`src/rtl/mirfak_pkg.sv`:
```
// Shared constants for the mirfak register-file write path.
package mirfak_pkg;

  localparam int unsigned XLEN       = 32;
  localparam int unsigned REG_ADDR_W = 5;
  localparam int unsigned NUM_REGS   = 32;

endpackage

```
`src/rtl/mirfak_rr_arbiter.sv`:
```
// N-way request arbiter producing a one-hot (or zero) grant.
// Build option MIRFAK_WB_RR_EN: round-robin with a rotating pointer;
// otherwise fixed priority where the lowest index wins.
module mirfak_rr_arbiter
  import mirfak_pkg::*;
#(
  parameter int unsigned N = 3
) (
  input  logic         clk,
  input  logic         rst_n,
  input  logic [N-1:0] req,
  output logic [N-1:0] grant
);

`ifdef MIRFAK_WB_RR_EN
  localparam int unsigned PW = $clog2(N);

  logic [PW-1:0] ptr;
  logic [PW-1:0] ptr_nxt;
  logic          found;

  // Two passes: indices at/after the pointer first, then the wrapped ones.
  always_comb begin
    grant = '0;
    found = 1'b0;
    for (int unsigned i = 0; i < N; i++) begin
      if (!found && req[i] && (i >= 32'(ptr))) begin
        grant[i] = 1'b1;
        found    = 1'b1;
      end
    end
    for (int unsigned i = 0; i < N; i++) begin
      if (!found && req[i] && (i < 32'(ptr))) begin
        grant[i] = 1'b1;
        found    = 1'b1;
      end
    end
  end

  // Pointer moves to the slot after the granted source.
  always_comb begin
    ptr_nxt = ptr;
    for (int unsigned i = 0; i < N; i++) begin
      if (grant[i]) begin
        ptr_nxt = (i == N - 1) ? '0 : PW'(i + 1);
      end
    end
  end

  // Pointer register; any grant is a transfer since grant implies a valid request.
  always_ff @(posedge clk or negedge rst_n) begin
    if (!rst_n) begin
      ptr <= '0;
    end else begin
      ptr <= ptr_nxt;
    end
  end
`else
  logic unused_ports;
  assign unused_ports = clk ^ rst_n;

  // Fixed priority: isolate the lowest set request bit.
  always_comb begin
    grant = req & ~(req - N'(1));
  end
`endif

endmodule

```
`src/rtl/mirfak_wb_arbiter.sv`:
```
// Writeback arbiter: shares the register-file write port among N_REQ
// sources and tracks pending writes in a 32-entry scoreboard.
// Build option MIRFAK_WB_RR_EN selects round-robin arbitration.
module mirfak_wb_arbiter
  import mirfak_pkg::*;
#(
  parameter int unsigned N_REQ = 3
) (
  input  logic                        clk_i,
  input  logic                        rst_ni,
  input  logic [N_REQ-1:0]            req_valid_i,
  input  logic [REG_ADDR_W*N_REQ-1:0] req_addr_i,
  input  logic [XLEN*N_REQ-1:0]       req_data_i,
  output logic [N_REQ-1:0]            req_ready_o,
  output logic [REG_ADDR_W-1:0]       waddr_o,
  output logic [XLEN-1:0]             wdata_o,
  output logic                        wen_o,
  input  logic                        alloc_i,
  input  logic [REG_ADDR_W-1:0]       alloc_addr_i,
  input  logic [REG_ADDR_W-1:0]       raddr_a_i,
  input  logic [REG_ADDR_W-1:0]       raddr_b_i,
  output logic                        hazard_a_o,
  output logic                        hazard_b_o,
  output logic [NUM_REGS-1:0]         busy_o
);

  logic [N_REQ-1:0]      grant;
  logic                  xfer;
  logic [REG_ADDR_W-1:0] sel_addr;
  logic [XLEN-1:0]       sel_data;
  logic [NUM_REGS-1:0]   busy;
  logic [NUM_REGS-1:0]   busy_nxt;

  mirfak_rr_arbiter #(.N(N_REQ)) u_arb (
    .clk   (clk_i),
    .rst_n (rst_ni),
    .req   (req_valid_i),
    .grant (grant)
  );

  // Grants are suppressed while reset is held so no handshake can complete.
  assign req_ready_o = grant & {N_REQ{rst_ni}};
  assign xfer        = |req_ready_o;

  // Select the granted source's address and data.
  always_comb begin
    sel_addr = '0;
    sel_data = '0;
    for (int unsigned i = 0; i < N_REQ; i++) begin
      if (req_ready_o[i]) begin
        sel_addr = req_addr_i[REG_ADDR_W*i +: REG_ADDR_W];
        sel_data = req_data_i[XLEN*i +: XLEN];
      end
    end
  end

  // Registered write port; x0 writes complete the handshake but never enable.
  always_ff @(posedge clk_i or negedge rst_ni) begin
    if (!rst_ni) begin
      wen_o   <= 1'b0;
      waddr_o <= '0;
      wdata_o <= '0;
    end else if (xfer) begin
      wen_o   <= (sel_addr != '0);
      waddr_o <= sel_addr;
      wdata_o <= sel_data;
    end else begin
      wen_o   <= 1'b0;
    end
  end

  // Scoreboard update: clear on commit, then set on alloc so set wins on collision.
  always_comb begin
    busy_nxt = busy;
    if (wen_o) begin
      busy_nxt[waddr_o] = 1'b0;
    end
    if (alloc_i && (alloc_addr_i != '0)) begin
      busy_nxt[alloc_addr_i] = 1'b1;
    end
  end

  // Scoreboard register.
  always_ff @(posedge clk_i or negedge rst_ni) begin
    if (!rst_ni) begin
      busy <= '0;
    end else begin
      busy <= busy_nxt;
    end
  end

  assign busy_o     = busy;
  assign hazard_a_o = (raddr_a_i != '0) && busy[raddr_a_i];
  assign hazard_b_o = (raddr_b_i != '0) && busy[raddr_b_i];

endmodule

```
`config.mk`:
```
export PLATFORM = asap7
export DESIGN_NAME = mirfak_wb_arbiter
export DESIGN_NICKNAME = d
export VERILOG_FILES = /design/src/rtl/mirfak_pkg.sv /design/src/rtl/mirfak_rr_arbiter.sv /design/src/rtl/mirfak_wb_arbiter.sv
export SDC_FILE = /design/constraint.sdc
export NUM_CORES = 1
export LEC_CHECK = 0
export BUFFER_PORTS_ARGS = -buffer_cell BUFx2_ASAP7_75t_R
export CORE_ASPECT_RATIO = 0.9
export CORE_UTILIZATION = 35
export CORNER = WC
export CTS_CLUSTER_SIZE = 10
export DETAILED_ROUTE_END_ITERATION = 7
export GPL_TIMING_DRIVEN = 0
export HOLD_SLACK_MARGIN = 12.0
export PLACE_DENSITY = 0.7
export SLEW_MARGIN = 10
export SYNTH_ARGS = -nofsm -noshare
export SYNTH_HDL_FRONTEND = slang
export SYNTH_SLANG_ARGS = --single-unit
export TNS_END_PERCENT = 10
```
`constraint.sdc`:
```
# times in ps, capacitances in fF
create_clock -name clk_i -period 370 [get_ports clk_i]
set_clock_uncertainty 5 [all_clocks]
set_input_delay 18.5 -clock clk_i [delete_from_list [all_inputs] [get_ports clk_i]]
set_output_delay 18.5 -clock clk_i [all_outputs]
set_load 0.5 [all_outputs]
```
== Yosys cells after proc, flatten, opt, wreduce, memory -nomap -nowiden ==
Index checks and enable logic that the tools add are counted.
Storage, ports and cells
  register bits: 70
  input port bits: 132
  output and inout port bits: 75
  word-level logic and storage cells: 44
Cells by class
  add/sub/neg operators: 1
  order comparisons: 6
  mux-type cells: 17
  bitwise logic cells: 6
  reduce and logical (&&, ||, !) cells: 10
Operators by type and width (number)
  2-to-1 mux 32 bit: 5
  bitwise AND 32 bit: 1
  inverter 32 bit: 1
  OR 32 bit: 1
  less-than comparator 5 x 6 -> 1 bit, second input constant: 4
  nonzero test 5 bit: 4
  2-to-1 mux 5 bit: 3
  binary-select mux 1 bit (select 5 bit): 2
  demux 1 bit (select 5 bit): 2
  greater-or-equal comparator 5 x 1 -> 1 bit, second input constant: 2
  bitwise AND 3 bit: 2
  logical AND 1 bit: 5
  2-to-1 mux 1 bit: 5
  inverter 3 bit: 1
  OR reduction 3 bit: 1
  subtractor 3 x 1 -> 3 bit, second input constant: 1

== Logic depth before layout (Yosys ltp) ==
Gate-level depths: netlist (run 1).
  depth in word-level cells: 9
  depth in mapped cells: 7
  depth with buffers taken out: 5

== By module ==
From an unflattened synthesis (run 1), not the netlist that was laid out.
Second synthesis, totals
  cell total of the unflattened synthesis: 514
  area, all modules: 66.077 um2
By module, submodules not included
  mirfak_wb_arbiter: times used 1, cells each 509, area an instance 65.712 um2, seq. area each 26.536 um2
  mirfak_rr_arbiter: times used 1, cells each 5, area an instance 0.364 um2, seq. area each 0.000 um2

== Least setup slack after synthesis (run 1) ==
Ideal clock, no wire load.
  path type: reg2out
  start point: register busy[23] (netlist: busy_o[23])
  end point: output hazard_b_o
  arrival time: 311.3 ps
  slack: 35.2 ps
  cell stages (with the launch flop): 6
  cells stage by stage: DFFASRHQNx1 > NAND2x1 > OA211x2 > AO21x1 > OA211x2 > OR4x1
Between the ends
  word-level cells in the longest chain between the ends: 3
RTL lines
  start, declared: line mirfak_wb_arbiter.sv:31  | logic [NUM_REGS-1:0] busy;
  start signal, assigned: line mirfak_wb_arbiter.sv:88  | busy <= busy_nxt;
  binary-select mux 1 bit (select 5 bit): line mirfak_wb_arbiter.sv:94  | assign hazard_b_o = (raddr_b_i != '0) && busy[raddr_b_i];
  2-to-1 mux 1 bit (implied by the code): line mirfak_wb_arbiter.sv:94
  logical AND 1 bit: line mirfak_wb_arbiter.sv:94
  end, declared: line mirfak_wb_arbiter.sv:23  | output logic hazard_b_o,
No other way between the ends. The select of a mux whose other input is x is not followed.

== Worst setup path after layout (run 1) ==
  start point: register busy[13] (netlist: busy_o[13])
  end point: output hazard_b_o
The elaborated chain is that of the path after synthesis.

==> impl_metrics.toml, run 1 <==
[yosys]
synth_cells = 510
synth_area_per_cell_um2 = 0.131
syn_area_um2 = 66.7
synth-seq-cells = 70
yosys_warnings = 1
yosys.cell_types.count = 26
ys_seq_area_frac = 0.398

[worst_setup_path]
end_kind = "output pin"
cp_slowest_stage_delay_ps = 113
critPathLaunchType = "flop"
worstSetupPathType = "flop to output pin"
crit_chain = "INVx1 > OA211x2 > OR3x1 > AND4x1 > OR4x1 > BUFx3"
rrSetupSlack_ps = 25
path_max_fanout = 3
required_ps = 347
arrival_ps = 454
cp_slowest_cell = "DFFASRHQNx1"

[floorplanning]
io_pins = 207
die_h_um = 15.1
die_area_um2 = 250
rows = 48
core_area_um2 = 188
die_w_um = 16.6
start_util = 0.356

[drt]
wl_m4_um = 323
drt-m2-wl_um = 773
via_per_inst = 6.61
drt_iter0_drc = 190
route.final.wire_length_mm = 2.14
ant_nets = 0
drc = 0
wl_per_cell_um = 2.02
first_pass_iters = 4
vias = 7002
wl_m3_um = 967

[place]
place_inst = 878
gp_congestion = 0.585
place_ws_ps = -68.2
dp_hpwl_mm = 1.51
io_buffers = 201
placed_area_um2 = 87.8

[clock_network]
clkTransAtPathRegs_ps = 42
clk_latency_ps = 92
cts_buffer_depth = 2
clock-root-buffer = "BUFx4"
cts_tree = "built"
cts_buffers = 9
ctsHtreeMaxLevel = 3
cts.sinks = 70

[outcome]
outcome = "complete, but fails checks"
violations = "setup timing"

[min_path]
worstHoldPathType = "input pin to flop"

[sta]
max_freq_mhz = 2100
worst_slew_pin_slew_ps = 106
setup_tns_ps = -214
rsz0062_at_grt = "yes"
hold_ws_ps = 15.2
fin_crit_ps = 477
max-slew-margin-rel = 0.669
drv_slew = 0
setup-violations-final = 3
fin_ws_ps = -107
hold_viol_final = 0
period_share = 1.29

[global_route]
grt_pass1_wl_mm = 3.26
grt-ovfl-total = 0
grt_usage = 0.100
grt_max_degree = 33
grt_pass1_vias = 6532

[finish]
final_cell_count_no_fill = 1060
drive_gt1_frac = 0.553
antenna_cells = 0
final_cell_area_um2 = 102
area.growth.synth_to_final_pct = 53.2
utilization = 0.545
nNetsFinal = 1091

[pwr]
irDropWorstVdd_v = 0.00205
p_leak_nw = 1020
power.total_mw = 0.664
power.density_mw_per_mm2 = 6500

[flow_run]
cap_violations = 0
==> layout by cell type, fill, tap and decap left out, drive strengths merged, types with 16 or more instances in the layout <==
master / netlist / routed
BUF: 36 / 414
INV: 96 / 101
AO21: 79 / 79
DFFASRHQN: 70 / 70
TIEHI: 1 / 70
OA21: 44 / 44
AO222: 37 / 37
AOI21: 31 / 31
NAND2: 30 / 30
OR3: 20 / 20
AND3: 18 / 18
OA211: 16 / 16
==> worst paths after layout <==
path	start	to	depth (start not counted)
setup / recovery	busy_o[13]	hazard_b_o	6
hold / removal	alloc_addr_i[3]	busy_o[2]	5
setup reg to reg	waddr_o[2]	busy_o[14]	5
hold reg to reg	busy_o[0]	busy_o[0]	1
max in group asynchronous	rst_ni	wdata_o[15]	5
min in group asynchronous	rst_ni	busy_o[11]	5
==> cells by family after synthesis <==
group                  after synthesis  share of synthesized area
AO/OA/AOI/OAI                      213                      0.363
buffers and inverters              132                      0.112
AND/OR/NAND/NOR                     94                      0.127
flip-flops                          70                      0.398
other                                1                   0.000656
==> worst max-delay path: cells and delay by family, from the launching register on <==
| family | cells | cell delay (ps) |
|---|---|---|
| buffers and inverters | 2 | 60 |
| and+or+nand+nor | 3 | 133 |
| AOI/OAI and AO/OA | 1 | 52 |
| DFF | 1 | 113 |
==> where the power goes <==
part / switching [mW] / leakage [nW] / internal (mW)
combinational: 0.125 / 829 / 0.173
clock: 0.0725 / 26.1 / 0.0436
sequential: 0.0419 / 169 / 0.207
total: 0.239 / 1020 / 0.424
==> synthesized netlist by cell type (all sizes together) <==
master	n	area, µm²
INV	96	4.21
AO21	79	6.91
DFFASRHQN	70	26.5
OA21	44	4.49
AO222	37	6.47
BUF	36	3.25
AOI21	31	3.62
NAND2	30	2.62
OR3	20	1.75
AND3	18	1.57
OA211	16	1.87
AND2	14	1.34
NOR2	5	0.437
AND4	3	0.306
AND5	2	0.233
AO32	2	0.233
AOI22	2	0.292
OR4	2	0.204
AO22	1	0.131
AOI211	1	0.175
TIEHI	1	0.0437
==> sequential cells by signal, summed over array words and instances, names as in the netlist <==
| register | cells |
|---|---|
| busy_o | 32 |
| wdata_o | 32 |
| waddr_o | 5 |
| wen_o | 1 |
==> per-layer routing <==
metal,global-route usage,up-vias,part of all wire
M6,0,0,0
M3,0.187,611,0.45
M2,0.222,3667,0.36
M5,0.0314,2,0.036
M1,-,2630,-
M7,0,-,0
M4,0.0537,92,0.15
==> layout make-up <==
| cell class | instances | area (µm²) |
|---|---|---|
| Timing Repair Buffer | 370 | 27.6 |
| Tie cell | 70 | 3.06 |
| Clock inverter | 7 | 1.09 |
| Fill cell | 939 | 85.4 |
| Tap cell | 96 | 2.80 |
| Multi-Input combinational cell | 307 | 32.7 |
| Clock buffer | 9 | 0.919 |
| Inverter | 96 | 4.21 |
| Buffer | 35 | 3.25 |
| Sequential cell | 70 | 26.5 |
==> repair_timing <==
| item | in CTS | in global routing |
|---|---|---|
| endpoints found under the setup margin | 3 | 34 |
| gates cloned | 0 | 1 |
| setup buffers | 7 | 6 |
| hold endpoints to repair | 139 | 19 |
| hold buffers | 132 | 22 |
| resized for setup | 3 | 2 |
| pin swaps | 6 | 1 |
Power figures use the tool's default switching activity.
==> inputs of run 2 (changes only) <==
==> constraint.sdc (replaced) <==
# times in ps, capacitances in fF
create_clock -name clk_i -period 610 [get_ports clk_i]
set_clock_uncertainty 5 [all_clocks]
set_input_delay 30.5 -clock clk_i [delete_from_list [all_inputs] [get_ports clk_i]]
set_output_delay 30.5 -clock clk_i [all_outputs]
set_load 0.5 [all_outputs]
==> run 2 against run 1 <==
Non-clock buffer count shrank 84. Largest power group unchanged. The flow now finishes without violations. Final cell count down 7.9%. Wire length decreased by 11%. Power down 42%. Setup slack better by 180 ps. Utilization is 3.4 points lower. Register-to-register slack improved by 260 ps.
==> impl_metrics.toml, run 2 (synthesized netlist as in run 1, its figures left out) <==
[worst_setup_path]
cp_common_cell = "BUFx2"
critPathLaunchType = "input pin"
cp_slowest_cell = "BUFx2"
arrival_ps = 497
worstReg2RegEnd = "busy_o[6]"
worst-r2r-cell-count = 4
timing.rr.start = "waddr_o[2]"
worstSetupPathType = "input pin to output pin"
end_kind = "output pin"
cp_num_cells = 11
crit_chain = "BUFx2 > BUFx2 > BUFx2 > BUFx4 > BUFx2 > BUFx16f > BUFx3 > AND4x1 > BUFx3 > BUFx2 > BUFx2"
cp_slowest_stage_delay_ps = 69
path_max_fanout = 27
endpoint = "req_ready_o[2]"
path_delay_family = "buffers and inverters"
critPathBufInv = 10
cp-startpoint = "rst_ni"
required_ps = 575
rrSetupSlack_ps = 287

[global_route]
grt_max_degree = 33
grt_pass1_vias = 6174
grt_usage = 0.0926
grt_pass1_wl_mm = 3.03
grt-ovfl-total = 0

[drt]
route.final.wire_length_mm = 1.91
drt_iter0_drc = 177
wl_per_cell_um = 1.96
ant_nets = 0
vias = 6368
first_pass_iters = 3
drc = 0
via_per_inst = 6.52

[clock_network]
cts_tree = "built"
cts_buffers = 9
cts.sinks = 70
clk_latency_ps = 91
ctsHtreeMaxLevel = 3
cts_buffer_depth = 2
clkTransAtPathRegs_ps = 37
clock-root-buffer = "BUFx4"
postCtsSetupBuffers = 0

[min_path]
worstHoldPathType = "input pin to flop"

[finish]
final_common_cell = "BUFx2"
final_cell_count_no_fill = 976
drive_gt1_frac = 0.510
antenna_cells = 0
nNetsFinal = 1007
area.growth.synth_to_final_pct = 43.7
final_cell_mix = "BUFx2 (305), INVx1 (95), AO21x1 (79), DFFASRHQNx1 (70), TIEHIx1 (70)"

[sta]
rsz0062_at_grt = "no"
worst_slew_pin_slew_ps = 116
setup-violations-final = 0
period_share = 0.873
max-slew-margin-rel = 0.639
fin_crit_ps = 533
hold_viol_final = 0
max_freq_mhz = 1880
drv_slew = 0
hold_ws_ps = 16.4

[pwr]
power.total_mw = 0.388
p_leak_nw = 943
power.density_mw_per_mm2 = 4050
irDropWorstVdd_v = 0.00123

[outcome]
outcome = "finished clean"

[flow_run]
cap_violations = 0

[floorplanning]
io_pins = 207
start_util = 0.356
core_area_um2 = 188
rows = 48
die_area_um2 = 250
die_h_um = 15.1
die_w_um = 16.6

[place]
place_inst = 878
gp_congestion = 0.585
io_buffers = 201
dp_hpwl_mm = 1.51
run 2: cell types whose count changed in the layout (fill, tap and decap cells not counted), sizes merged:
cell	change
BUF	-84
run 2: per-stage QoR:
| step | setup slack (ps) | TNS (ps) | util | area [µm²] |
|---|---|---|---|---|
| final | 77.2 | 0 | 0.511 | 95.8 |
| after global routing | 52.3 | 0 | 0.511 | 95.8 |
| after CTS | 78.7 | 0 | 0.511 | 95.8 |
| after detailed placement | 160 | 0 | 0.468 | 87.8 |
| after global placement | -17.5 | -458 | 0.465 | 87.2 |
| after floorplan | 263 | 0 | - | 69.7 |
run 2: report_power, final:
part / internal [mW] / switching, mW
Combinational: 0.0945 / 0.0689
Clock: 0.0264 / 0.0437
Sequential: 0.126 / 0.0276
Total: 0.247 / 0.140
run 2: routing by layer:
metal | up-vias | routed length, µm | GRT usage
M7 | - | 0 | 0
M6 | 0 | 0 | 0
M5 | 0 | 68 | 0.0273
M4 | 79 | 281 | 0.0531
M3 | 480 | 845 | 0.171
M2 | 3347 | 717 | 0.205
M1 | 2462 | - | -
run 2: repair_timing:
action | 4_1_cts | 5_1_grt
hold buffers | 82 | 0
resized for setup | 0 | 0
endpoints found under the hold margin | 136 | 0
run 2: area by class of cell:
| cell class | instances | area [µm²] |
|---|---|---|
| Buffer | 36 | 3.25 |
| Clock buffer | 9 | 0.919 |
| Clock inverter | 7 | 1.09 |
| Fill cell | 1006 | 91.7 |
| Inverter | 96 | 4.21 |
| Multi-Input combinational cell | 307 | 32.7 |
| Sequential cell | 70 | 26.5 |
| Tap cell | 96 | 2.80 |
| Tie cell | 70 | 3.06 |
| Timing Repair Buffer | 285 | 21.3 |
run 2: worst min-delay path by stage:
stage / depth (start not counted) / slack [ps] / startpoint / to
6_report: 3 / 16 / req_addr_i[13] / wen_o
5_1_grt: 3 / 13 / req_addr_i[13] / wen_o
4_1_cts: 3 / 13 / req_addr_i[13] / wen_o
3_5_place_dp: 1 / 39 / rst_ni / wdata_o[3]
3_3_place_gp: 1 / 88 / busy_o[0] / busy_o[0]
2_1_floorplan: 0 / -3 / rst_ni / busy_o[0]
run 2: worst register-to-register path, stage by stage (launching register included):
cell and delay [ps]:
DFFASRHQNx1 121, INVx1 51, AND3x1 78, AOI21x1 25, AO21x1 37
==> inputs of run 3 (changes only) <==
--- a/config.mk
+++ b/config.mk
@@ -6,14 +6,14 @@
 export NUM_CORES = 1
 export LEC_CHECK = 0
 export BUFFER_PORTS_ARGS = -buffer_cell BUFx2_ASAP7_75t_R
-export CORE_ASPECT_RATIO = 0.9
+export CAP_MARGIN = 20
 export CORE_UTILIZATION = 35
 export CORNER = WC
 export CTS_CLUSTER_SIZE = 10
 export DETAILED_ROUTE_END_ITERATION = 7
 export GPL_TIMING_DRIVEN = 0
 export HOLD_SLACK_MARGIN = 12.0
-export PLACE_DENSITY = 0.7
+export PLACE_DENSITY = 0.66
 export SLEW_MARGIN = 10
 export SYNTH_ARGS = -nofsm -noshare
 export SYNTH_HDL_FRONTEND = slang
==> run 3 against run 2 <==
Critical path depth up 1. Final cell count increased by 0.31%. Maximum frequency shrank 1.3%. Final area about the same. Die area barely moved. Setup slack got worse by 7.0 ps. First-iteration DRC count shrank 40%. Sequential power about the same. Count of clock-buffer cells in the layout grew 6. Power up 2.1%. Critical path type unchanged. Critical endpoint unchanged. Largest power group unchanged.
==> impl_metrics.toml, run 3 (synthesized netlist as in run 1, its figures left out) <==
[clock_network]
clk_latency_ps = 90
cts_buffers = 9
postCtsSetupBuffers = 0
cts.sinks = 70
cts_tree = "built"
ctsHtreeMaxLevel = 3
cts_buffer_depth = 2
post_cts_resized = 0
clkTransAtPathRegs_ps = 33
hold_buffers = 81
clock-root-buffer = "BUFx4"

[place]
placed_area_um2 = 88.0
io_buffers = 201
place_inst = 882
dp_hpwl_mm = 1.52
gp_congestion = 0.621

[sta]
max-slew-margin-rel = 0.661
worst_slew_pin_slew_ps = 108
rsz0062_at_grt = "no"
drv_slew = 0
max_freq_mhz = 1850
hold_viol_final = 0
hold_ws_ps = 16.4
fin_crit_ps = 540
period_share = 0.885
setup-violations-final = 0

[finish]
final_common_cell = "BUFx2"
fillCellCount = 1037
drive_gt1_frac = 0.510
final_cell_mix = "BUFx2 (306), INVx1 (95), AO21x1 (79), DFFASRHQNx1 (70), TIEHIx1 (70)"
antenna_cells = 0
nNetsFinal = 1006
area.growth.synth_to_final_pct = 43.6
utilization = 0.515
final_cell_count_no_fill = 979
final_cell_area_um2 = 95.8

[floorplanning]
die_h_um = 15.8
io_pins = 207
die_area_um2 = 250
start_util = 0.359
core_area_um2 = 186
die_w_um = 15.8
rows = 50

[drt]
wl_per_cell_um = 1.92
via_per_inst = 6.51
drc = 0
vias = 6374
drt_iter0_drc = 107
route.final.wire_length_mm = 1.88
first_pass_iters = 4
ant_nets = 0

[pwr]
comb_power_share = 0.412
p_leak_nw = 950
seqPwrFrac = 0.387
irDropWorstVdd_v = 0.00108
p_sw_frac = 0.331
power.density_mw_per_mm2 = 4130
p_sw_mw = 0.131
p_int_mw = 0.264
power.total_mw = 0.396
p_clk_frac = 0.201

[global_route]
grt-ovfl-total = 0
grt_usage = 0.0912
grt_max_degree = 35
grt_pass1_wl_mm = 2.95
grt_pass1_vias = 6129

[worst_setup_path]
worstReg2RegEnd = "busy_o[15]"
timing.rr.start = "waddr_o[2]"
path_max_fanout = 34
worst-r2r-cell-count = 4
rrSetupSlack_ps = 288
end_kind = "output pin"
required_ps = 575
critPathLaunchType = "input pin"
worstSetupPathType = "input pin to output pin"
arrival_ps = 504

[min_path]
min_to = "busy_o[14]"
worstHoldPathType = "input pin to flop"
min_from = "alloc_addr_i[2]"
hold_depth = 3

[outcome]
outcome = "finished clean"

[flow_run]
cap_violations = 0
-- run 3: per-layer routing --
metal	share of wire	up-vias	track usage	wire length, µm
M3	0.43	474	0.165	817
M1	-	2460	-	-
M6	0	0	0	0
M7	0	-	0	0
M2	0.37	3363	0.195	694
M4	0.15	77	0.0558	287
M5	0.043	0	0.0359	81
-- run 3: critical path, cell delays in order --
cell	delay [ps]
BUFx2	20
BUFx2	24
BUFx2	24
BUFx4	32
BUFx2	43
BUFx16f	45
BUFx16f	44
BUFx3	45
AND4x1	55
BUFx3	44
BUFx2	52
BUFx2	37
-- run 3: worst max-delay path by stage --
stage                endpoint  depth (start not counted)  startpoint
6_report       req_ready_o[2]                         12      rst_ni
5_1_grt        req_ready_o[2]                         12      rst_ni
4_1_cts        req_ready_o[2]                         12      rst_ni
3_5_place_dp      wdata_o[27]                          9      rst_ni
3_3_place_gp      wdata_o[27]                          7      rst_ni
2_1_floorplan      hazard_a_o                          5  busy_o[23]
-- run 3: power by group through the flow --
stage	sequential, mW	clock, mW	combinational, mW
floorplan	0.150	0	0.101
global placement	0.155	0	0.154
detailed placement	0.155	0	0.156
CTS	0.153	0.0802	0.164
global route	0.155	0.0836	0.173
finish	0.153	0.0795	0.163
-- run 3: cell type report --
type,count,area (µm²),area share
multi-input cells,307,32.7,0.341
flip-flops and latches,70,26.5,0.277
repair buffers,284,21.2,0.222
inverters,96,4.21,0.0440
plain buffers,36,3.25,0.0339
tie cells,70,3.06,0.0320
well taps,100,2.92,0.0304
clock buffers,15,1.82,0.0190
clock inverters,1,0.102,0.00107
-- run 3: stage by stage --
| stage | worst slack [ps] | TNS, ps |
|---|---|---|
| detailed placement | 137 | 0 |
| finish | 70.2 | 0 |
| floorplan | 263 | 0 |
| global route | 48.5 | 0 |
| global placement | -24.0 | -608 |
| CTS | 73.6 | 0 |
